This design was run with modified .lib files in place of the original ASAP7 PDK's. Gate delays, capacitances and power were changed (see the excerpt below), so these are not the results of the original ASAP7. The PDK's .lef, .gds and wire RC files are unchanged.

[config.mk]
export PLATFORM = asap7
export DESIGN_NAME = mult_div_unit
export DESIGN_NICKNAME = d
export VERILOG_FILES = /design/src/rtl/mult_div_unit.sv
export SDC_FILE = /design/constraint.sdc
export NUM_CORES = 1
export LEC_CHECK = 0
export BUFFER_PORTS_ARGS = -buffer_cell BUFx2_ASAP7_75t_R
export CAP_MARGIN = 20
export CELL_PAD_IN_SITES_DETAIL_PLACEMENT = 1
export CELL_PAD_IN_SITES_GLOBAL_PLACEMENT = 2
export CORE_ASPECT_RATIO = 0.6
export CORE_UTILIZATION = 25
export CORNER = TC
export CTS_CLUSTER_SIZE = 25
export DETAILED_ROUTE_END_ITERATION = 8
export PLACE_DENSITY = 0.56
export REMOVE_ABC_BUFFERS = 1
export SLEW_MARGIN = 25
export SYNTH_ARGS = -nofsm -noshare
export SYNTH_HDL_FRONTEND = slang
export SYNTH_SLANG_ARGS = --single-unit
export TC_NLDM_LIB_FILES = /design/modified/asap7sc7p5t_AO_RVT_TT_nldm_211120.lib /design/modified/asap7sc7p5t_INVBUF_RVT_TT_nldm_220122.lib /design/modified/asap7sc7p5t_OA_RVT_TT_nldm_211120.lib /design/modified/asap7sc7p5t_SIMPLE_RVT_TT_nldm_211120.lib /design/modified/asap7sc7p5t_SEQ_RVT_TT_nldm_220123.lib
[constraint.sdc]
# times in ps, capacitances in fF
create_clock -name clk -period 2470 [get_ports clk]
set_clock_uncertainty 5 [all_clocks]
set_input_delay 247 -clock clk [delete_from_list [all_inputs] [get_ports clk]]
set_output_delay 247 -clock clk [all_outputs]
set_load 2 [all_outputs]
[src/rtl/mult_div_unit.sv]
// Multicycle 32-bit multiply/divide unit: one shift-add or restoring-divide step per cycle.
// Optional macro MULT_DIV_UNSIGNED_EN enables unsigned ops for op codes 10 and 11.
module mult_div_unit (
  input  logic        clk,
  input  logic        reset_n,
  input  logic        start,
  input  logic [1:0]  op,
  input  logic [31:0] regA_out,
  input  logic [31:0] regB_out,
  output logic [31:0] HI_out,
  output logic [31:0] LO_out,
  output logic        busy,
  output logic        done,
  output logic        div_zero
);

  typedef enum logic [1:0] {IDLE, CALC, FIX, DONE} state_t;

  state_t      state_reg;
  logic [4:0]  cnt_reg;
  logic        is_div_reg;
  logic        neg_q_reg;
  logic        neg_r_reg;
  logic [31:0] mcand_reg;
  logic [63:0] acc_reg;
  logic [32:0] rem_reg;

  logic        unsigned_op;
`ifdef MULT_DIV_UNSIGNED_EN
  assign unsigned_op = op[1];
`else
  // op[1] carries no meaning in the signed-only build
  assign unsigned_op = op[1] & 1'b0;
`endif

  logic        a_neg, b_neg;
  logic [31:0] a_mag, b_mag;
  assign a_neg = ~unsigned_op & regA_out[31];
  assign b_neg = ~unsigned_op & regB_out[31];
  assign a_mag = a_neg ? (~regA_out + 32'd1) : regA_out;
  assign b_mag = b_neg ? (~regB_out + 32'd1) : regB_out;

  // Multiply step: acc = {partial high, remaining multiplier bits}
  logic [32:0] mul_sum;
  logic [63:0] mul_next;
  assign mul_sum  = {1'b0, acc_reg[63:32]} + (acc_reg[0] ? {1'b0, mcand_reg} : 33'd0);
  assign mul_next = {mul_sum, acc_reg[31:1]};

  // Restoring divide step: dividend bits shift out of acc[31:0] as quotient bits shift in
  logic [32:0] div_shift, div_diff, rem_next;
  logic        div_ge;
  logic [31:0] q_next;
  assign div_shift = {rem_reg[31:0], acc_reg[31]};
  assign div_diff  = div_shift - {1'b0, mcand_reg};
  assign div_ge    = ~div_diff[32];
  assign rem_next  = div_ge ? div_diff : div_shift;
  assign q_next    = {acc_reg[30:0], div_ge};

  logic [63:0] prod_fix;
  logic [31:0] quot_fix, rem_fix;
  assign prod_fix = neg_q_reg ? (~acc_reg + 64'd1) : acc_reg;
  assign quot_fix = neg_q_reg ? (~acc_reg[31:0] + 32'd1) : acc_reg[31:0];
  assign rem_fix  = neg_r_reg ? (~rem_reg[31:0] + 32'd1) : rem_reg[31:0];

  always_ff @(posedge clk or negedge reset_n) begin
    if (!reset_n) begin
      state_reg  <= IDLE;
      cnt_reg    <= 5'd0;
      is_div_reg <= 1'b0;
      neg_q_reg  <= 1'b0;
      neg_r_reg  <= 1'b0;
      mcand_reg  <= 32'd0;
      acc_reg    <= 64'd0;
      rem_reg    <= 33'd0;
      HI_out     <= 32'd0;
      LO_out     <= 32'd0;
      busy       <= 1'b0;
      done       <= 1'b0;
      div_zero   <= 1'b0;
    end else begin
      case (state_reg)
        IDLE: begin
          if (start) begin
            is_div_reg <= op[0];
            cnt_reg    <= 5'd0;
            if (op[0] && (regB_out == 32'd0)) begin
              state_reg <= DONE;
              done      <= 1'b1;
              div_zero  <= 1'b1;
            end else begin
              state_reg <= CALC;
              busy      <= 1'b1;
              mcand_reg <= op[0] ? b_mag : a_mag;
              acc_reg   <= {32'd0, (op[0] ? a_mag : b_mag)};
              rem_reg   <= 33'd0;
              neg_q_reg <= a_neg ^ b_neg;
              neg_r_reg <= op[0] & a_neg;
            end
          end
        end
        CALC: begin
          cnt_reg <= cnt_reg + 5'd1;
          if (is_div_reg) begin
            acc_reg[31:0] <= q_next;
            rem_reg       <= rem_next;
          end else begin
            acc_reg <= mul_next;
          end
          if (cnt_reg == 5'd31) state_reg <= FIX;
        end
        FIX: begin
          if (is_div_reg) begin
            HI_out <= rem_fix;
            LO_out <= quot_fix;
          end else begin
            HI_out <= prod_fix[63:32];
            LO_out <= prod_fix[31:0];
          end
          busy      <= 1'b0;
          done      <= 1'b1;
          state_reg <= DONE;
        end
        DONE: begin
          done      <= 1'b0;
          div_zero  <= 1'b0;
          state_reg <= IDLE;
        end
        default: state_reg <= IDLE;
      endcase
    end
  end

endmodule

[asap7_excerpts/config.mk]
# Excerpt of asap7/config.mk
# The design's config.mk overrides what is set with ?=.
export DONT_USE_CELLS          = *x1p*_ASAP7* *xp*_ASAP7*
export DONT_USE_CELLS          += SDF* ICG*
export IO_PLACER_H             ?= M4
export IO_PLACER_V             ?= M5
export MIN_ROUTING_LAYER       ?= M2
export MIN_CLK_ROUTING_LAYER   ?= M4
export MAX_ROUTING_LAYER       ?= M7
[asap7_excerpts/tech.lef]
# Excerpt of asap7/lef/asap7_tech_1x_201209.lef
LAYER M2
  TYPE ROUTING ;
  DIRECTION HORIZONTAL ;
  WIDTH 0.018 ;
  PITCH 0.045 0.036 ;
END M2
LAYER M3
  TYPE ROUTING ;
  DIRECTION VERTICAL ;
  PITCH 0.036 ;
  WIDTH 0.018 ;
END M3
LAYER M4
  TYPE ROUTING ;
  DIRECTION HORIZONTAL ;
  PITCH 0.048 ;
  WIDTH 0.024 ;
END M4
LAYER M5
  TYPE ROUTING ;
  DIRECTION VERTICAL ;
  PITCH 0.048 ;
  WIDTH 0.024 ;
END M5
LAYER M6
  TYPE ROUTING ;
  DIRECTION HORIZONTAL ;
  PITCH 0.064 ;
  WIDTH 0.032 ;
END M6
LAYER M7
  TYPE ROUTING ;
  DIRECTION VERTICAL ;
  PITCH 0.064 ;
  WIDTH 0.032 ;
  TYPE ROUTING ;
  DIRECTION VERTICAL ;
END M7
# Excerpt of asap7/lef/asap7sc7p5t_28_R_1x_220121a.lef
SITE asap7sc7p5t
  CLASS CORE ;
  SIZE 0.054 BY 0.270 ;
END asap7sc7p5t
[asap7_excerpts/setRC.tcl]
# Excerpt of asap7/setRC.tcl
# kohm/um and fF/um, for estimates until the routed wires are extracted.
set_layer_rc -layer M2 -resistance 4.62311E-02 -capacitance 1.84542E-01
set_layer_rc -layer M3 -resistance 3.63251E-02 -capacitance 1.53955E-01
set_layer_rc -layer M4 -resistance 2.03083E-02 -capacitance 1.89434E-01
set_layer_rc -layer M5 -resistance 1.93005E-02 -capacitance 1.71593E-01
set_layer_rc -layer M6 -resistance 1.18619E-02 -capacitance 1.76146E-01
set_layer_rc -layer M7 -resistance 1.25311E-02 -capacitance 1.47030E-01
set_wire_rc -signal -resistance 3.23151E-02 -capacitance 1.73323E-01
set_wire_rc -clock -resistance 5.13971E-02 -capacitance 1.44549E-01
[asap7_excerpts/modified/cells.lib]
/* Modified .lib (not the original ASAP7 values) */
/* Excerpt of the modified library that the flow read. It holds, for a selection of cell families,
   the type with the most instances after synthesis of the first run. Some cells of the worst setup
   path after layout of the first run are included. Delay tables are given for some arcs of that
   path, cut to the rows and columns near its slews and loads. Of an arc's conditions, only those
   that set its delay on the path are kept. Further tables are examples, with their first few index
   points only. All files have the units and conditions of the first. Other cells, attributes and
   tables are omitted. */
/* /design/modified/asap7sc7p5t_AO_RVT_TT_nldm_211120.lib (modified) */
library (asap7sc7p5t_AO_RVT_TT_nldm_211120) {
  delay_model : table_lookup;
  capacitive_load_unit (1,ff);
  leakage_power_unit : "1pW";
  time_unit : "1ps";
  voltage_unit : "1V";
  nom_voltage : 0.7;
  lu_table_template (delay_template_7x7_x1) {
    variable_1 : input_net_transition;
    variable_2 : total_output_net_capacitance;
  }
  power_lut_template (power_template_7x7_x1) {
    variable_1 : input_transition_time;
    variable_2 : total_output_net_capacitance;
  }
  cell (AO21x1_ASAP7_75t_R) {
    area : 0.08748;
    leakage_power () {
      value : 150.453;
    }
    pin (Y) {
      direction : output;
      function : "(A1 * A2) + (B)";
      timing () {
        related_pin : "A1";
        timing_sense : positive_unate;
        timing_type : combinational;
        cell_rise (delay_template_7x7_x1) {
          index_1 ("5, 10, 20");
          index_2 ("0.72, 1.44");
          values ( \
            "24.5696, 29.392", \
            "26.2022, 31.0222", \
            "29.201, 34.0262" \
          );
        }
      }
      internal_power () {
        related_pin : "B";
        when : "(!A1 * !A2)";
        rise_power (power_template_7x7_x1) {
          index_1 ("5, 10, 20");
          index_2 ("0.72, 1.44");
          values ( \
            "0.172833, 0.179765", \
            "0.16572, 0.17226", \
            "0.15875, 0.164262" \
          );
        }
      }
    }
    pin (A1) {
      direction : input;
      capacitance : 0.522663;
      rise_capacitance : 0.522663;
      fall_capacitance : 0.51463;
    }
    pin (A2) {
      direction : input;
      capacitance : 0.535819;
      rise_capacitance : 0.535819;
      fall_capacitance : 0.535433;
    }
    pin (B) {
      direction : input;
      capacitance : 0.536493;
      rise_capacitance : 0.530639;
      fall_capacitance : 0.536493;
    }
  }
}
/* /design/modified/asap7sc7p5t_INVBUF_RVT_TT_nldm_220122.lib (modified) */
library (asap7sc7p5t_INVBUF_RVT_TT_nldm_211120) {
  lu_table_template (delay_template_7x7_x1) {
    variable_1 : input_net_transition;
    variable_2 : total_output_net_capacitance;
  }
  cell (BUFx2_ASAP7_75t_R) {
    area : 0.0729;
    leakage_power () {
      value : 124.148;
    }
    pin (Y) {
      direction : output;
      function : "A";
      timing () {
        related_pin : "A";
        timing_sense : positive_unate;
        timing_type : combinational;
        cell_fall (delay_template_7x7_x1) {
          index_1 ("5, 10");
          index_2 ("2.88, 5.76");
          values ( \
            "27.1123, 33.7434", \
            "29.2631, 35.895" \
          );
        }
      }
    }
    pin (A) {
      direction : input;
      capacitance : 0.528936;
      rise_capacitance : 0.528936;
      fall_capacitance : 0.528888;
    }
  }
  cell (INVx1_ASAP7_75t_R) {
    area : 0.04374;
    leakage_power () {
      value : 55.2515;
    }
    pin (Y) {
      direction : output;
      function : "!A";
      timing () {
        related_pin : "A";
        timing_sense : negative_unate;
        timing_type : combinational;
        cell_rise (delay_template_7x7_x1) {
          index_1 ("5, 10");
          index_2 ("0.72, 1.44");
          values ( \
            "7.39065, 10.5301", \
            "9.30832, 12.429" \
          );
        }
      }
    }
    pin (A) {
      direction : input;
      capacitance : 0.588932;
      rise_capacitance : 0.588932;
      fall_capacitance : 0.588665;
    }
  }
}
/* /design/modified/asap7sc7p5t_OA_RVT_TT_nldm_211120.lib (modified) */
library (asap7sc7p5t_OA_RVT_TT_nldm_211120) {
  lu_table_template (delay_template_7x7_x1) {
    variable_1 : input_net_transition;
    variable_2 : total_output_net_capacitance;
  }
  cell (OA21x2_ASAP7_75t_R) {
    area : 0.10206;
    leakage_power () {
      value : 129.81;
    }
    pin (Y) {
      direction : output;
      function : "(A1 * B) + (A2 * B)";
      timing () {
        related_pin : "A2";
        timing_sense : positive_unate;
        timing_type : combinational;
        cell_fall (delay_template_7x7_x1) {
          index_1 ("20, 40, 80");
          index_2 ("2.88, 5.76, 11.52");
          values ( \
            "41.5618, 49.0819, 62.3066", \
            "49.4724, 57.0243, 70.1719", \
            "61.081, 68.8984, 82.4587" \
          );
        }
      }
    }
    pin (A1) {
      direction : input;
      capacitance : 0.593512;
      rise_capacitance : 0.585445;
      fall_capacitance : 0.593512;
    }
    pin (A2) {
      direction : input;
      capacitance : 0.625833;
      rise_capacitance : 0.624799;
      fall_capacitance : 0.625833;
    }
    pin (B) {
      direction : input;
      capacitance : 0.61274;
      rise_capacitance : 0.61274;
      fall_capacitance : 0.604669;
    }
  }
  cell (OAI21x1_ASAP7_75t_R) {
    area : 0.11664;
    pin (Y) {
      direction : output;
      function : "(!A1 * !A2) + (!B)";
      timing () {
        related_pin : "B";
        timing_sense : negative_unate;
        timing_type : combinational;
        when : "(!A1 * A2)";
        cell_rise (delay_template_7x7_x1) {
          index_1 ("80, 160, 320");
          index_2 ("0.72, 1.44");
          values ( \
            "23.4491, 29.1979", \
            "31.4297, 39.3483", \
            "42.7424, 53.1263" \
          );
        }
      }
    }
    pin (A1) {
      direction : input;
      capacitance : 1.19027;
      rise_capacitance : 1.19027;
      fall_capacitance : 1.17384;
    }
    pin (A2) {
      direction : input;
      capacitance : 1.01917;
      rise_capacitance : 1.01917;
      fall_capacitance : 1.01909;
    }
    pin (B) {
      direction : input;
      capacitance : 1.33824;
      rise_capacitance : 1.33595;
      fall_capacitance : 1.33824;
    }
  }
}
/* /design/modified/asap7sc7p5t_SIMPLE_RVT_TT_nldm_211120.lib (modified) */
library (asap7sc7p5t_SIMPLE_RVT_TT_nldm_211120) {
  lu_table_template (delay_template_7x7_x1) {
    variable_1 : input_net_transition;
    variable_2 : total_output_net_capacitance;
  }
  power_lut_template (power_template_7x7_x1) {
    variable_1 : input_transition_time;
    variable_2 : total_output_net_capacitance;
  }
  cell (AND2x2_ASAP7_75t_R) {
    area : 0.08748;
    leakage_power () {
      value : 175.25;
    }
    pin (Y) {
      direction : output;
      function : "(A * B)";
      timing () {
        related_pin : "B";
        timing_sense : positive_unate;
        timing_type : combinational;
        cell_fall (delay_template_7x7_x1) {
          index_1 ("80, 160");
          index_2 ("23.04, 46.08, 92.16");
          values ( \
            "80.8843, 119.799, 197.664", \
            "95.258, 134.337, 211.997" \
          );
        }
      }
    }
    pin (A) {
      direction : input;
      capacitance : 0.536492;
      rise_capacitance : 0.536492;
      fall_capacitance : 0.521814;
    }
    pin (B) {
      direction : input;
      capacitance : 0.584217;
      rise_capacitance : 0.583888;
      fall_capacitance : 0.584217;
    }
  }
  cell (MAJx2_ASAP7_75t_R) {
    area : 0.13122;
    leakage_power () {
      value : 163.212;
    }
    pin (Y) {
      direction : output;
      function : "(A * B) + (A * C) + (B * C)";
      timing () {
        related_pin : "A";
        timing_sense : positive_unate;
        timing_type : combinational;
        cell_rise (delay_template_7x7_x1) {
          index_1 ("5, 10");
          index_2 ("1.44, 2.88");
          values ( \
            "24.8594, 29.2706", \
            "26.5516, 30.9541" \
          );
        }
      }
    }
    pin (A) {
      direction : input;
      capacitance : 0.717142;
      rise_capacitance : 0.716705;
      fall_capacitance : 0.717142;
    }
    pin (B) {
      direction : input;
      capacitance : 1.35325;
      rise_capacitance : 1.34252;
      fall_capacitance : 1.35325;
    }
    pin (C) {
      direction : input;
      capacitance : 1.15081;
      rise_capacitance : 1.15081;
      fall_capacitance : 1.14981;
    }
  }
  cell (NAND2x1_ASAP7_75t_R) {
    area : 0.08748;
    leakage_power () {
      value : 91.2355;
    }
    pin (Y) {
      direction : output;
      function : "(!A) + (!B)";
      timing () {
        related_pin : "A";
        timing_sense : negative_unate;
        timing_type : combinational;
        cell_rise (delay_template_7x7_x1) {
          index_1 ("5, 10, 20");
          index_2 ("0.72, 1.44");
          values ( \
            "18.4712, 23.7475", \
            "21.5246, 26.9741", \
            "28.0362, 33.383" \
          );
        }
      }
    }
    pin (A) {
      direction : input;
      capacitance : 0.831754;
      rise_capacitance : 0.831754;
      fall_capacitance : 0.801336;
    }
    pin (B) {
      direction : input;
      capacitance : 0.831878;
      rise_capacitance : 0.830628;
      fall_capacitance : 0.831878;
    }
  }
  cell (NOR2x1_ASAP7_75t_R) {
    area : 0.08748;
    leakage_power () {
      value : 83.7041;
    }
    pin (Y) {
      direction : output;
      function : "(!A * !B)";
      timing () {
        related_pin : "A";
        timing_sense : negative_unate;
        timing_type : combinational;
        cell_rise (delay_template_7x7_x1) {
          index_1 ("5, 10");
          index_2 ("0.72, 1.44");
          values ( \
            "10.3507, 13.4797", \
            "12.0276, 15.1813" \
          );
        }
      }
    }
    pin (A) {
      direction : input;
      capacitance : 0.961306;
      rise_capacitance : 0.925193;
      fall_capacitance : 0.961306;
    }
    pin (B) {
      direction : input;
      capacitance : 0.976493;
      rise_capacitance : 0.976493;
      fall_capacitance : 0.974122;
    }
  }
  cell (OR3x1_ASAP7_75t_R) {
    area : 0.08748;
    leakage_power () {
      value : 93.8472;
    }
    pin (Y) {
      direction : output;
      function : "(A) + (B) + (C)";
    }
    pin (A) {
      direction : input;
      capacitance : 0.502783;
      rise_capacitance : 0.502783;
      fall_capacitance : 0.501;
    }
    pin (B) {
      direction : input;
      capacitance : 0.470103;
      rise_capacitance : 0.460482;
      fall_capacitance : 0.470103;
    }
    pin (C) {
      direction : input;
      capacitance : 0.470346;
      rise_capacitance : 0.459827;
      fall_capacitance : 0.470346;
    }
  }
  cell (OR5x1_ASAP7_75t_R) {
    area : 0.11664;
    pin (Y) {
      direction : output;
      function : "(A) + (B) + (C) + (D) + (E)";
      timing () {
        related_pin : "E";
        timing_sense : positive_unate;
        timing_type : combinational;
        cell_fall (delay_template_7x7_x1) {
          index_1 ("40, 80, 160");
          index_2 ("5.76, 11.52");
          values ( \
            "91.8814, 116.92", \
            "98.1544, 123.296", \
            "106.614, 132.235" \
          );
        }
      }
    }
    pin (A) {
      direction : input;
      capacitance : 0.439162;
      rise_capacitance : 0.439162;
      fall_capacitance : 0.438002;
    }
    pin (B) {
      direction : input;
      capacitance : 0.399217;
      rise_capacitance : 0.389433;
      fall_capacitance : 0.399217;
    }
    pin (C) {
      direction : input;
      capacitance : 0.397805;
      rise_capacitance : 0.38774;
      fall_capacitance : 0.397805;
    }
    pin (D) {
      direction : input;
      capacitance : 0.398341;
      rise_capacitance : 0.388485;
      fall_capacitance : 0.398341;
    }
    pin (E) {
      direction : input;
      capacitance : 0.430052;
      rise_capacitance : 0.419483;
      fall_capacitance : 0.430052;
    }
  }
  cell (TIEHIx1_ASAP7_75t_R) {
    area : 0.04374;
    leakage_power () {
      value : 1.15742;
    }
    pin (H) {
      direction : output;
      function : "1";
    }
  }
  cell (XNOR2x2_ASAP7_75t_R) {
    area : 0.16038;
    leakage_power () {
      value : 248.364;
    }
    pin (Y) {
      direction : output;
      function : "(A * B) + (!A * !B)";
      timing () {
        related_pin : "A";
        timing_sense : positive_unate;
        timing_type : combinational;
        when : "B";
        cell_rise (delay_template_7x7_x1) {
          index_1 ("5, 10");
          index_2 ("1.44, 2.88, 5.76");
          values ( \
            "36.8678, 43.0897, 53.7748", \
            "38.8116, 45.0328, 55.72" \
          );
        }
      }
      internal_power () {
        related_pin : "B";
        when : "!A";
        rise_power (power_template_7x7_x1) {
          index_1 ("5, 10");
          index_2 ("1.44, 2.88, 5.76");
          values ( \
            "0.479897, 0.487578, 0.495126", \
            "0.476017, 0.48338, 0.490652" \
          );
        }
      }
    }
    pin (A) {
      direction : input;
      capacitance : 1.01156;
      rise_capacitance : 1.00713;
      fall_capacitance : 1.01156;
    }
    pin (B) {
      direction : input;
      capacitance : 0.977962;
      rise_capacitance : 0.977962;
      fall_capacitance : 0.869201;
    }
  }
}
/* /design/modified/asap7sc7p5t_SEQ_RVT_TT_nldm_220123.lib (modified) */
library (asap7sc7p5t_SEQ_RVT_TT_nldm_220123) {
  lu_table_template (delay_template_7x7) {
    variable_1 : input_net_transition;
    variable_2 : total_output_net_capacitance;
  }
  power_lut_template (passive_power_template_7x1) {
    variable_1 : input_transition_time;
  }
  cell (DFFASRHQNx1_ASAP7_75t_R) {
    area : 0.37908;
    leakage_power () {
      value : 331.838;
    }
    pin (QN) {
      direction : output;
      function : "IQN";
      timing () {
        related_pin : "CLK";
        timing_sense : non_unate;
        timing_type : rising_edge;
        cell_rise (delay_template_7x7) {
          index_1 ("5, 10");
          index_2 ("0.72, 1.44");
          values ( \
            "88.2119, 97.1329", \
            "91.1784, 100.096" \
          );
        }
      }
    }
    pin (CLK) {
      direction : input;
      capacitance : 0.523076;
      rise_capacitance : 0.523076;
      fall_capacitance : 0.521038;
      internal_power () {
        when : "(!D * !RESETN * !SETN * !QN)";
        rise_power (passive_power_template_7x1) {
          index_1 ("5, 10, 20");
          values ( \
            "0.301726, 0.298442, 0.292928" \
          );
        }
      }
    }
    pin (D) {
      direction : input;
      capacitance : 0.634697;
      rise_capacitance : 0.634697;
      fall_capacitance : 0.631393;
    }
    pin (RESETN) {
      direction : input;
      capacitance : 0.835963;
      rise_capacitance : 0.835963;
      fall_capacitance : 0.833176;
    }
    pin (SETN) {
      direction : input;
      capacitance : 1.21978;
      rise_capacitance : 1.21728;
      fall_capacitance : 1.21978;
    }
    ff (IQN,IQNN) {
      clear : "!SETN";
      clocked_on : "CLK";
      next_state : "!D";
      preset : "!RESETN";
    }
  }
}
The following results are with the modified .lib, not the original.
* The excerpt's cells in the synthesized netlist of the first run
Cells by type:
- AO21x1 | number 261, area 22.832 um^2
- XNOR2x2 | number 207, area 33.199 um^2
- DFFASRHQNx1 | number 205, area 77.711 um^2
- BUFx2 | number 198, area 14.434 um^2
- INVx1 | number 180, area 7.873 um^2
- AND2x2 | number 169, area 14.784 um^2
- OA21x2 | number 102, area 10.410 um^2
- NAND2x1 | number 100, area 8.748 um^2
- NOR2x1 | number 83, area 7.261 um^2
- OR3x1 | number 78, area 6.823 um^2
- OAI21x1 | number 61, area 7.115 um^2
- MAJx2 | number 32, area 4.199 um^2
- OR5x1 | number 7, area 0.816 um^2
- TIEHIx1 | number 1, area 0.044 um^2
- other types (24) | number 548, area 67.272 um^2
- all cells | number 2232, area 283.523 um^2

* Cell delays on the worst setup path of the routed design of the first run
Loads are pin plus wire capacitance. Wire resistance can move a delay away from a plain table lookup.
Launch: path kind input-to-reg, arrival at the input port 247.0 ps
Arc by arc:
- BUFx2 | timing arc A->Y, edges fall->fall, input wire delay 0.1 ps, input slew 0.2 ps, fanout 6, output load 4.27 fF, arc delay 28.0 ps
- OR4x1 | timing arc A->Y, edges fall->fall, input wire delay 0.5 ps, input slew 25.0 ps, fanout 4, output load 3.95 fF, arc delay 61.7 ps
- OR5x1 | timing arc D->Y, edges fall->fall, input wire delay 1.3 ps, input slew 46.2 ps, fanout 5, output load 5.63 fF, arc delay 90.9 ps
- OR5x1 | timing arc E->Y, edges fall->fall, input wire delay 2.3 ps, input slew 64.0 ps, fanout 8, output load 6.64 fF, arc delay 99.0 ps
- OR4x1 | timing arc A->Y, edges fall->fall, input wire delay 1.1 ps, input slew 71.8 ps, fanout 4, output load 6.72 fF, arc delay 87.4 ps
- OA21x2 | timing arc A2->Y, edges fall->fall, input wire delay 4.1 ps, input slew 72.6 ps, fanout 10, output load 10.45 fF, arc delay 76.3 ps
- BUFx3 | timing arc A->Y, edges fall->fall, input wire delay 3.3 ps, input slew 60.6 ps, fanout 29, output load 29.40 fF, arc delay 74.0 ps
- AND2x2 | timing arc B->Y, edges fall->fall, input wire delay 20.9 ps, input slew 117.2 ps, fanout 16, output load 25.92 fF, arc delay 82.4 ps
- BUFx3 | timing arc A->Y, edges fall->fall, input wire delay 20.0 ps, input slew 124.1 ps, fanout 19, output load 30.33 fF, arc delay 90.3 ps
- OAI21x1 | timing arc B->Y, edges fall->rise, input wire delay 11.1 ps, input slew 109.5 ps, fanout 1, output load 0.68 fF, arc delay 26.0 ps
- OA21x2 | timing arc B->Y, edges rise->rise, input wire delay 0.0 ps, input slew 45.4 ps, fanout 1, output load 0.72 fF, arc delay 37.0 ps
At the end point: arrival time 1064.6 ps, data required time 2530.4 ps, path slack 1465.8 ps

The following results are with the modified .lib, not the original.
==> results of run 1 <==
through the flow:
| stage | power, mW | cells | hold slack (ps) | worst slack (ps) | util, % |
|---|---|---|---|---|---|
| after CTS | 1.244 | 2678 | 93.23 | 1491 | 27.25 |
| after global placement | 1.104 | 2648 | 93.17 | 1373 | 26.49 |
| after global routing | 1.289 | 2681 | 94.85 | 1449 | 27.31 |
| final | 1.244 | 2681 | 92.73 | 1466 | 27.31 |
| after floorplan | 0.9591 | 2235 | 89.48 | 1225 | - |
| after detailed placement | 1.110 | 2650 | 93.77 | 1369 | 26.51 |
cell type report:
type	count	area (um^2)
Timing Repair Buffer	177	14.20
Tap cell	241	7.028
Sequential cell	205	77.71
Inverter	180	7.902
Multi-Input combinational cell	1645	183.2
Fill cell	5865	818.0
Clock inverter	3	0.5249
Tie cell	205	8.967
Clock buffer	25	7.800
layer usage:
layer | vias to the layer above | wire, um | global-route usage, % | share of wire [%]
M5 | 0 | 238 | 1.365 | 2.4
M4 | 153 | 741 | 1.955 | 7.5
M6 | 0 | 0 | 0 | 0
M7 | - | 0 | 0 | 0
M3 | 1256 | 3982 | 14.93 | 41
M1 | 7896 | - | - | -
M2 | 13710 | 4858 | 25.60 | 49
worst max-delay path by stage:
stage / slack [ps] / cells after the start / to / startpoint
after detailed placement: 1369 / 11 / acc_reg[40] / regB_out[0]
after global placement: 1373 / 11 / acc_reg[43] / regB_out[0]
after floorplan: 1225 / 5 / rem_reg[17] / is_div_reg
final: 1466 / 11 / acc_reg[43] / regB_out[0]
after CTS: 1491 / 11 / acc_reg[43] / regB_out[0]
after global routing: 1449 / 11 / acc_reg[43] / regB_out[0]
worst max-delay path, stage by stage:
cell	delay (ps)
BUFx2	28
OR4x1	62
OR5x1	91
OR5x1	99
OR4x1	87
OA21x2	76
BUFx3	74
AND2x2	82
BUFx3	90
OAI21x1	26
OA21x2	37
cells in the mapped netlist, drive strengths merged:
cell	number	area share, %
AO211	4	0.33
OA22	9	0.46
OAI21	61	2.5
AO22	9	0.42
AO31	1	0.082
AOI211	11	0.68
NAND2	100	3.1
NAND3	24	1.4
INV	180	2.8
OA222	8	0.49
AOI22	4	0.21
AND2	169	5.2
AND4	41	1.5
FA	2	0.14
OR5	7	0.29
NOR2	83	2.6
XOR2	53	3.0
AO32	44	1.8
OR2	44	1.4
OR4	17	0.61
AND3	82	2.5
AO221	18	0.93
MAJ	32	1.5
XNOR2	208	12
OA31	2	0.15
OR3	78	2.4
OAI22	34	1.7
AOI221	5	0.36
AO21	261	8.1
OA21	102	3.7
BUF	201	5.2
TIEHI	1	0.015
DFFASRHQN	205	27
AOI21	43	1.8
OA211	79	3.3
AND5	10	0.41
kinds of logic (layout without fill, tap and decap cells):
logic type | after synthesis | count (layout) | synth area share [%]
flip-flops | 205 | 205 | 27.41
AO/OA/AOI/OAI | 695 | 695 | 26.92
adder cells (fa/ha/maj) | 34 | 34 | 1.625
buffers and inverters | 381 | 385 | 7.961
AND/OR/NAND/NOR | 655 | 655 | 21.30
XOR/XNOR | 261 | 261 | 14.77
other | 1 | 205 | 0.01543
power by group through the flow:
stage	clock network, mW	logic, mW	registers (mW)
floorplan	0	0.703	0.256
finish	0.132	0.857	0.254
CTS	0.135	0.855	0.255
global placement	0	0.846	0.257
detailed placement	0	0.852	0.258
global route	0.138	0.892	0.259
==> results.md, run 1 <==
- Final Cycle Share: between 40% and 50%
- Hold buffer count at CTS: 0
- R2R Path Start: mcand_reg[9]
- Worst reg2reg path depth: 10
- Synthesized flop and latch total: about 210
- RSZ-0062 raised after global routing: false
- Final min period: approximately 1000 ps
- Vias in the first global route: ~20k
- Detail Route Antenna Nets: 0
- Critical path fanouts, max: 29
- Setup CP Type: in -> reg
- Largest register FFs: 64
- DR WL/cell: roughly 3.7 um
- Reg clk slew, reported paths: 19 ps
- Max-slew headroom: 28.61%
- Critical path arrival: 1065 ps
- CTS HTree Levels: 1
- Post-DP HPWL: about 7.5 mm
- Mapped Avg Cell Area: approximately 0.13 um^2
- Setup bufs post-CTS: 0
- Comb power frac: just under 70%
- CTS-repair resized insts: 0
- Post-Syn Instances: between 2k and 2.5k
- Worst-Margin Slew: about 230 ps
- Clock Power Share: roughly a tenth
- CTS Root Cell: BUFx16f
- Max clock buf depth: 3
- First-pass GRT wire length: 13.64 mm
- Largest net degree at the start of global routing: 73
- P_int: 0.7299 mW
- DIE WIDTH: 45.48 um
- Number of vias in the routed layout: ~23k
- Ys Warns: 1
- TritonCTS Buffers: 16
- Crit start category: primary input
- Critical R2R Capture: rem_reg[21]
- Worst Hold Class: reg -> reg
- Crit end category: flip-flop
- I/O Buffers: around 130
- Initial DRT Pass Iterations: 4
- Worst vdd ir: 1.427 mV
- Synth Cell Area: about 280 um^2
- Final Wtd Congestion: approximately 0.59
- Area after DPL: just under 300 um^2
- Net Sw Frac: 41.29%
- Die Y-Extent: ~28 um
- Initial Util: about a quarter
- Final net count: about 2.5k
- Total track usage: about 8.9%
- Sequential share of power: between 20% and 30%
- Row Count: between 90 and 100
- WP data required: ~2500 ps
- Final slew viol count: 0
- Drt via density: ~8.6
- Hold depth: 1
- Area grow syn2layout: 8.398%
- Max Fclk: roughly 1000 MHz
- Commonest non-fill, non-tap cells in the layout: 261 x AO21x1, 207 x XNOR2x2, 205 x DFFASRHQNx1, 205 x TIEHIx1, 178 x INVx1
- Outcome: completed
- Clock sinks: 205
- CTS tree: done
- Final TNS setup: 0 ps
- Leakage: 239.4 nW
- Final instance area: 307.3 um^2
- Clock Latency Late Sink: between 100 and 150 ps
- R2r setup slk: roughly 1600 ps
- Number of distinct library cells after synthesis: 38
- # Max-Cap Violations: 0
- IO Pins: approximately 140
- Min-delay src: HI_out[14]
- Share of layout cells above drive strength 1: a little under two fifths
- Endpoints failing setup: 0
- Leading cell type in the layout, fill and taps excluded: AO21x1
- Final hold vios: 0
- N_diodes: 0
- Gr ovfl total: 0
- Pwr dens: 4046 nW/um^2
- Initial DRC Count: ~550
- Hold Path End: HI_out[14]
- Drt total wl: 9.820 mm
- Total core area: between 1000 and 1500 um^2
- DRC Markers: 0
- P_sw: 0.5135 mW
- Die ar.: 1277 um^2
- Seq/Total Area, Yosys: about 27%
(Power assumes the default switching activity.)
==> inputs of run 2 (changes only) <==
--- a/config.mk
+++ b/config.mk
@@ -14,7 +14,7 @@
 export CORNER = TC
 export CTS_CLUSTER_SIZE = 25
 export DETAILED_ROUTE_END_ITERATION = 8
-export PLACE_DENSITY = 0.56
+export PLACE_DENSITY = 0.58
 export REMOVE_ABC_BUFFERS = 1
 export SLEW_MARGIN = 25
 export SYNTH_ARGS = -nofsm -noshare
==> constraint.sdc (replaced) <==
# times in ps, capacitances in fF
create_clock -name clk -period 830 [get_ports clk]
set_clock_uncertainty 5 [all_clocks]
set_input_delay 83 -clock clk [delete_from_list [all_inputs] [get_ports clk]]
set_output_delay 83 -clock clk [all_outputs]
set_load 2 [all_outputs]
The following results are with the modified .lib, not the original.
==> run 2 against run 1 <==
Effect of this change: final area up 1.8%; sequential power grew to 2.7 times the previous value; count of clock-buffer cells in the layout shrank 4; clock power increased to 3.0 times the previous value; die area stayed put; cell count up 2.3%; highest routed layer unchanged.
==> results.md, run 2 (synthesis results as in run 1) <==
- First-pass GRT wire length: 13.80 mm (+1.2%)
- R2R Path Start: mcand_reg[0]
- Commonest non-fill, non-tap cells in the layout: 261 x AO21x1, 207 x XNOR2x2, 205 x DFFASRHQNx1, 205 x TIEHIx1, 178 x INVx1
- CTS tree: done
- Hold WS: 12.49 ps (-80.23 ps)
- Final net count: 2563 (+2.5%)
- I/O Buffers: 134 (unchanged)
- Max Fclk: around 1200 MHz
- Initial DRT Pass Iterations: 4 (unchanged)
- CTS Root Cell: BUFx16f
- Final hold vios: 0 (unchanged)
- Clock Latency Late Sink: 103 ps (about the same)
- Critical path arrival: 857 ps (-207 ps)
- DRC Markers: 0 (unchanged)
- # fillers: 5892 (+0.46%)
- Die Y-Extent: 28.09 um (unchanged)
- Die ar.: 1277 um^2 (unchanged)
- Post-DP HPWL: 7.677 mm (+2.7%)
- Critical path origin: mcand_reg[0]
- Final Cycle Share: roughly 97%
- Setup WS pre-CTS: 47.50 ps (-1321 ps)
- Setup CP Type: reg -> reg
- Leading cell type in the layout, fill and taps excluded: AO21x1
- Vias in the first global route: 20.08k (+1.5%)
- DR WL/cell: 3.613 um (-1.4%)
- Row Count: 96 (unchanged)
- CTS HTree Levels: 1 (unchanged)
- Outcome: completed
- Leakage: 247.9 nW (+3.5%)
- Setup bufs post-CTS: 0 (unchanged)
- Final core occ: 27.80% (+0.49 points)
- Area grow syn2layout: 10.34%
- Share of layout cells above drive strength 1: 39.13% (+1.5 points)
- Crit start category: flip-flop
- Final Wtd Congestion: 0.5850 (about the same)
- Critical path fanouts, max: 5 (-83%)
- WP data required: 885 ps (-1646 ps)
- Detail Route Antenna Nets: 0 (unchanged)
- Final min period: 802.8 ps
- Total track usage: 8.999% (+0.11 points)
- Gr ovfl total: 0 (unchanged)
- Final worst slack: 27.22 ps (-1439 ps)
- Reg clk slew, reported paths: 22 ps (+2 ps)
- Pwr dens: 11970 nW/um^2 (+200%)
- DIE WIDTH: 45.48 um (unchanged)
- Worst-Margin Slew: 201.9 ps (-26.54 ps)
- Crit end category: flip-flop
- Total core area: 1125 um^2 (unchanged)
- Worst vdd ir: 3.358 mV (+140%)
- N_diodes: 0 (unchanged)
- Largest register FFs: 64 (unchanged)
- RSZ-0062 raised after global routing: false
- Number of vias in the routed layout: 23.24k (+0.99%)
- Max clock buf depth: 3 (unchanged)
- Total Power: 3.746 mW (+200%)
- Max-slew headroom: 36.90% (+8.3 points)
- Final slew viol count: 0 (unchanged)
- Drt total wl: 9.911 mm (+0.93%)
- Clock sinks: 205 (unchanged)
- Endpoints failing setup: 0 (unchanged)
- Initial DRC Count: 551 (-0.54%)
- TritonCTS Buffers: 16 (unchanged)
- # Max-Cap Violations: 0 (unchanged)
- Initial Util: 25.19% (unchanged)
- Worst Hold Class: in -> async
- Largest net degree at the start of global routing: 83 (+14%)
- IO Pins: 136 (unchanged)
- Drt via density: 8.473 (-1.3%)
==> run 2: cell types whose count changed in the layout (fill, tap and decap cells not counted), sizes merged <==
cell	delta
INV	+4
BUF	+58
==> run 2: worst paths after layout <==
| check | to | slack, ps | cells after the start |
|---|---|---|---|
| worst max-delay path | acc_reg[55] | 27 | 13 |
| worst min-delay path | rem_reg[0] | 12 | 3 |
| worst max register to register | acc_reg[55] | 27 | 13 |
| worst min register to register | HI_out[6] | 93 | 1 |
| max in group asynchronous | acc_reg[5] | 624 | 4 |
| min in group clk | busy | 23 | 3 |
==> run 2: metal layers <==
| metal | wire length (um) | part of all wire (%) | GRT usage, % | up-vias |
|---|---|---|---|---|
| M3 | 3977 | 40 | 14.92 | 1266 |
| M6 | 0 | 0 | 0 | 0 |
| M1 | - | - | - | 8020 |
| M2 | 4814 | 49 | 25.54 | 13780 |
| M5 | 280 | 2.8 | 1.614 | 0 |
| M7 | 0 | 0 | 0 | - |
| M4 | 839 | 8.5 | 2.387 | 175 |
==> run 2: worst max-delay path, cell delays in order, from the launching register on <==
cell         delay, ps
DFFASRHQNx1        145
OR3x1               62
INVx1               22
FAx1                38
OR2x2               44
MAJx2               37
OAI21x1             20
AO21x1              40
AO32x1              60
AO31x2              51
AO221x1             62
AO221x1             71
XNOR2x2             77
OAI22x1             23
==> run 2: timing repair <==
action / CTS / global route
hold endpoints to repair: 70 / 0
hold buffers: 3 / 0
gates resized for setup: 0 / 0
==> run 2: area by class of cell <==
cell class	instances	area (um^2)	area share (%)
clock buffer	21	7.465	2.386
clock inverter	7	0.8894	0.2843
inverter	180	7.902	2.526
multi-input combinational	1645	183.2	58.56
sequential	205	77.71	24.84
tap	241	7.028	2.246
tie	205	8.967	2.866
timing repair buffer	239	19.67	6.287
==> run 2: metrics by stage <==
step | cells | TNS [ps] | area [um^2]
floorplan | 2235 | -31469 | 277.7
global placement | 2712 | 0 | 304.3
detailed placement | 2712 | 0 | 304.3
CTS | 2743 | 0 | 312.8
global route | 2743 | 0 | 312.8
finish | 2743 | 0 | 312.8
==> run 2: power breakdown <==
group / total, mW / internal, mW / leakage, nW / switching [mW]
clock: 0.398 / 0.258 / 11.9 / 0.140
sequential: 0.692 / 0.534 / 39.7 / 0.157
combinational: 2.66 / 1.42 / 196 / 1.24
==> inputs of run 3 (changes only) <==
--- a/config.mk
+++ b/config.mk
@@ -5,6 +5,7 @@
 export SDC_FILE = /design/constraint.sdc
 export NUM_CORES = 1
 export LEC_CHECK = 0
+export ABC_AREA = 1
 export BUFFER_PORTS_ARGS = -buffer_cell BUFx2_ASAP7_75t_R
 export CAP_MARGIN = 20
 export CELL_PAD_IN_SITES_DETAIL_PLACEMENT = 1
@@ -14,7 +15,7 @@
 export CORNER = TC
 export CTS_CLUSTER_SIZE = 25
 export DETAILED_ROUTE_END_ITERATION = 8
-export PLACE_DENSITY = 0.58
+export PLACE_DENSITY = 0.59
 export REMOVE_ABC_BUFFERS = 1
 export SLEW_MARGIN = 25
 export SYNTH_ARGS = -nofsm -noshare
The following results are with the modified .lib, not the original.
==> run 3 against run 2 <==
Effect of this change: global-route usage grew 1.0 points; sequential share of layout area is 3.2 points lower; critical path type unchanged; setup slack better by 84 ps; via count is 19% higher; count of clock-buffer cells in the layout stayed put; power is 5.5% higher; highest routed layer is now M6; cell count increased by 28%; final area rose by 15%; synthesized area up 16%; routed wire length grew 27%; hold slack worse by 8.7 ps; core utilization is 0.14 points lower.
==> results.md, run 3 <==
- Final Wtd Congestion: 0.6090 (+4.1%)
- Worst vdd ir: 2.863 mV (-15%)
- Row Count: 103 (+7.3%)
- CTS Root Cell: BUFx16f
- Setup CP Type: reg -> reg
- Critical path fanouts, max: 27 (+22)
- Total core area: 1301 um^2 (+16%)
- Initial DRC Count: 448 (-19%)
- Synth Cell Area: 328.6 um^2 (+16%)
- Yosys top cell area share: 23.65% (-3.8 points)
- Max clock buf depth: 3 (unchanged)
- Die ar.: 1468 um^2 (+15%)
- Reg clk slew, reported paths: 22 ps (about the same)
- Gr ovfl total: 0 (unchanged)
- Critical path arrival: 779 ps (-79 ps)
- Number of distinct library cells after synthesis: 47 (+24%)
- CTS tree: done
- Leakage: 279.8 nW (+13%)
- First-pass GRT wire length: 17.10 mm (+24%)
- Post-synth top cells: 572 x NOR2x1, 435 x INVx1, 265 x AND2x2
- Share of layout cells above drive strength 1: 24.48% (-15 points)
- DR WL/cell: 3.598 um (-0.41%)
- Area grow syn2layout: 9.464%
- Inst Count DP: 3478 (+28%)
- Total track usage: 10.04% (+1.0 points)
- Drt total wl: 12.63 mm (+27%)
- Number of vias in the routed layout: 27.66k (+19%)
- Total Power: 3.952 mW (+5.5%)
- Pwr dens: 10990 nW/um^2 (-8.2%)
- Non-Filler Instances: 3510 (+28%)
- IO Pins: 136 (unchanged)
- N_diodes: 0 (unchanged)
- Post-synth top area cell: DFFASRHQNx1
- Ys flop type: DFFASRHQNx1
- Worst Hold Class: in -> async
- Post-Syn Instances: 2944 (+32%)
- WP data required: 890 ps (+6 ps)
- Ys Warns: 1 (unchanged)
- Register Area: 77.71 um^2 (unchanged)
- Ranking of synthesized cells by area: DFFASRHQNx1 24%, NOR2x1 15%, OAI21x1 8.0%
- Delay-heaviest family, CP: simple AND/OR/NAND/NOR gates
- Outcome: completed
- Final hold vios: 0 (unchanged)
- Setup bufs post-CTS: 0 (unchanged)
- Post-DP HPWL: 10.25 mm (+33%)
- Slowest cell on crit path: DFFASRHQNx1
- RSZ-0062 raised after global routing: false
- Endpoints failing setup: 0 (unchanged)
- Leading cell type in the layout, fill and taps excluded: NOR2x1
- Final Cycle Share: 86.57% (-10 points)
- Final slew viol count: 0 (unchanged)
- CP cell instances: NOR2x1, FAx1, AND2x2, OAI21x1, NOR2x1, OAI21x1, AOI21x1, NOR2x2, NOR2x2, NOR2x2, BUFx3, OAI21x1, OAI21x1
- Largest register FFs: 64 (unchanged)
- Fraction of registers with async set/reset: 100.0% (unchanged)
- Cell mode on critical path: OAI21x1
- Clock Latency Late Sink: 105 ps (+2 ps)
- Largest net degree at the start of global routing: 72 (-13%)
- CTS HTree Levels: 1 (unchanged)
- Crit start category: flip-flop
- Detail Route Antenna Nets: 0 (unchanged)
- Drt via density: 7.880 (-7.0%)
- DIE WIDTH: 48.81 um (+7.3%)
- Crit end category: flip-flop
- Final min period: 718.5 ps (-84.27 ps)
- Hold buffer count at CTS: 2 (-1)
- Crit path buf inv count: 1 (unchanged)
- Mapped Avg Cell Area: 0.1116 um^2 (-12%)
- # fillers: 7336 (+25%)
- # Max-Cap Violations: 0 (unchanged)
- Cell with the most instances after synthesis: NOR2x1
- Multi-input gate area: 218.4 um^2 (+19%)
- Clock sinks: 205 (unchanged)
- Initial Util: 25.27% (+0.074 points)
- Max Fclk: 1392 MHz (+12%)
- Max-slew headroom: 24.30% (-13 points)
- Initial DRT Pass Iterations: 5 (+1)
- DRC Markers: 0 (unchanged)
- Die Y-Extent: 30.08 um (+7.1%)
- TritonCTS Buffers: 15 (-1)
- Seq/Total Area, Yosys: 23.65% (-3.8 points)
- Worst-Margin Slew: 242.2 ps (+40.33 ps)
- Max incr delay on CP: 135 ps (-10 ps)
- Synthesized flop and latch total: 205 (unchanged)
- I/O Buffers: 134 (unchanged)
- Vias in the first global route: 22.99k (+14%)
- Final net count: 3314 (+29%)
- Commonest non-fill, non-tap cells in the layout: 572 x NOR2x1, 431 x INVx1, 265 x AND2x2, 244 x AO21x1, 225 x OAI21x1
[run 3: cell types whose count changed in the layout (fill, tap and decap cells not counted), moves of 43 or more]
cell	change
NOR3x1	+51
XNOR2x2	-196
AND2x2	+96
AND3x1	+92
NAND2x1	-44
AO32x1	-43
OAI21x1	+164
AOI21x1	+131
INVx1	+253
OR3x1	-64
NOR2x1	+489
OA211x2	-77
[run 3: cells by family (layout without fill, tap and decap cells)]
kind of cell,Yosys count,count (layout),synth area share (%)
xor+xnor,107,107,5.235
fa+ha+maj,6,6,0.2840
compound gates,818,818,26.93
flops,205,205,23.65
other cells,1,205,0.01331
buf+inv,595,699,9.876
simple gates,1212,1212,34.02
[run 3: final cells by class]
type / instances / area share [%]
Inverter: 467 / 5.849
Tap cell: 258 / 2.091
Timing Repair Buffer: 206 / 5.087
Clock inverter: 5 / 0.2635
Clock buffer: 21 / 1.897
Sequential cell: 205 / 21.60
Tie cell: 205 / 2.493
Multi-Input combinational cell: 2143 / 60.72
[run 3: routing by layer]
| metal | wire, um | global-route usage, % | vias to the layer above |
|---|---|---|---|
| M6 | 31 | 0.2249 | 0 |
| M5 | 147 | 0.6698 | 8 |
| M3 | 4490 | 14.69 | 1396 |
| M7 | 0 | 0 | - |
| M4 | 1194 | 3.733 | 142 |
| M1 | - | - | 9848 |
| M2 | 6766 | 30.58 | 16260 |
[run 3: worst min-delay path, delay by kind of cell]
family | cells | cell delay (ps)
buf+inv | 3 | 98
[run 3: per-stage QoR]
stage	TNS [ps]	area, um^2	utilization, %	setup slack, ps	hold slack [ps]
final	0	359.7	27.66	111.5	3.839
after global routing	0	359.7	27.66	90.98	7.626
after CTS	0	358.2	27.54	120.1	5.821
after detailed placement	0	350.2	26.93	124.4	72.23
after global placement	0	349.7	26.89	128.9	72.82
after floorplan	-33565	326.0	-	-412.1	41.60
[run 3: power breakdown]
group | leakage, nW | internal [mW] | total [mW] | switching (mW)
registers | 39.3 | 0.522 | 0.674 | 0.152
clock network | 10.6 | 0.232 | 0.371 | 0.139
logic | 230 | 1.32 | 2.91 | 1.59
[run 3: final timing paths]
kind | start | to | slack [ps] | cells after the start
setup / recovery | mcand_reg[0] | rem_reg[20] | 111 | 13
setup reg to reg | mcand_reg[0] | rem_reg[20] | 111 | 13
hold / removal | reset_n | HI_out[9] | 4 | 3
max in group asynchronous | reset_n | LO_out[7] | 688 | 4
min in group clk | start | div_zero | 24 | 4
hold reg to reg | HI_out[8] | HI_out[8] | 97 | 1
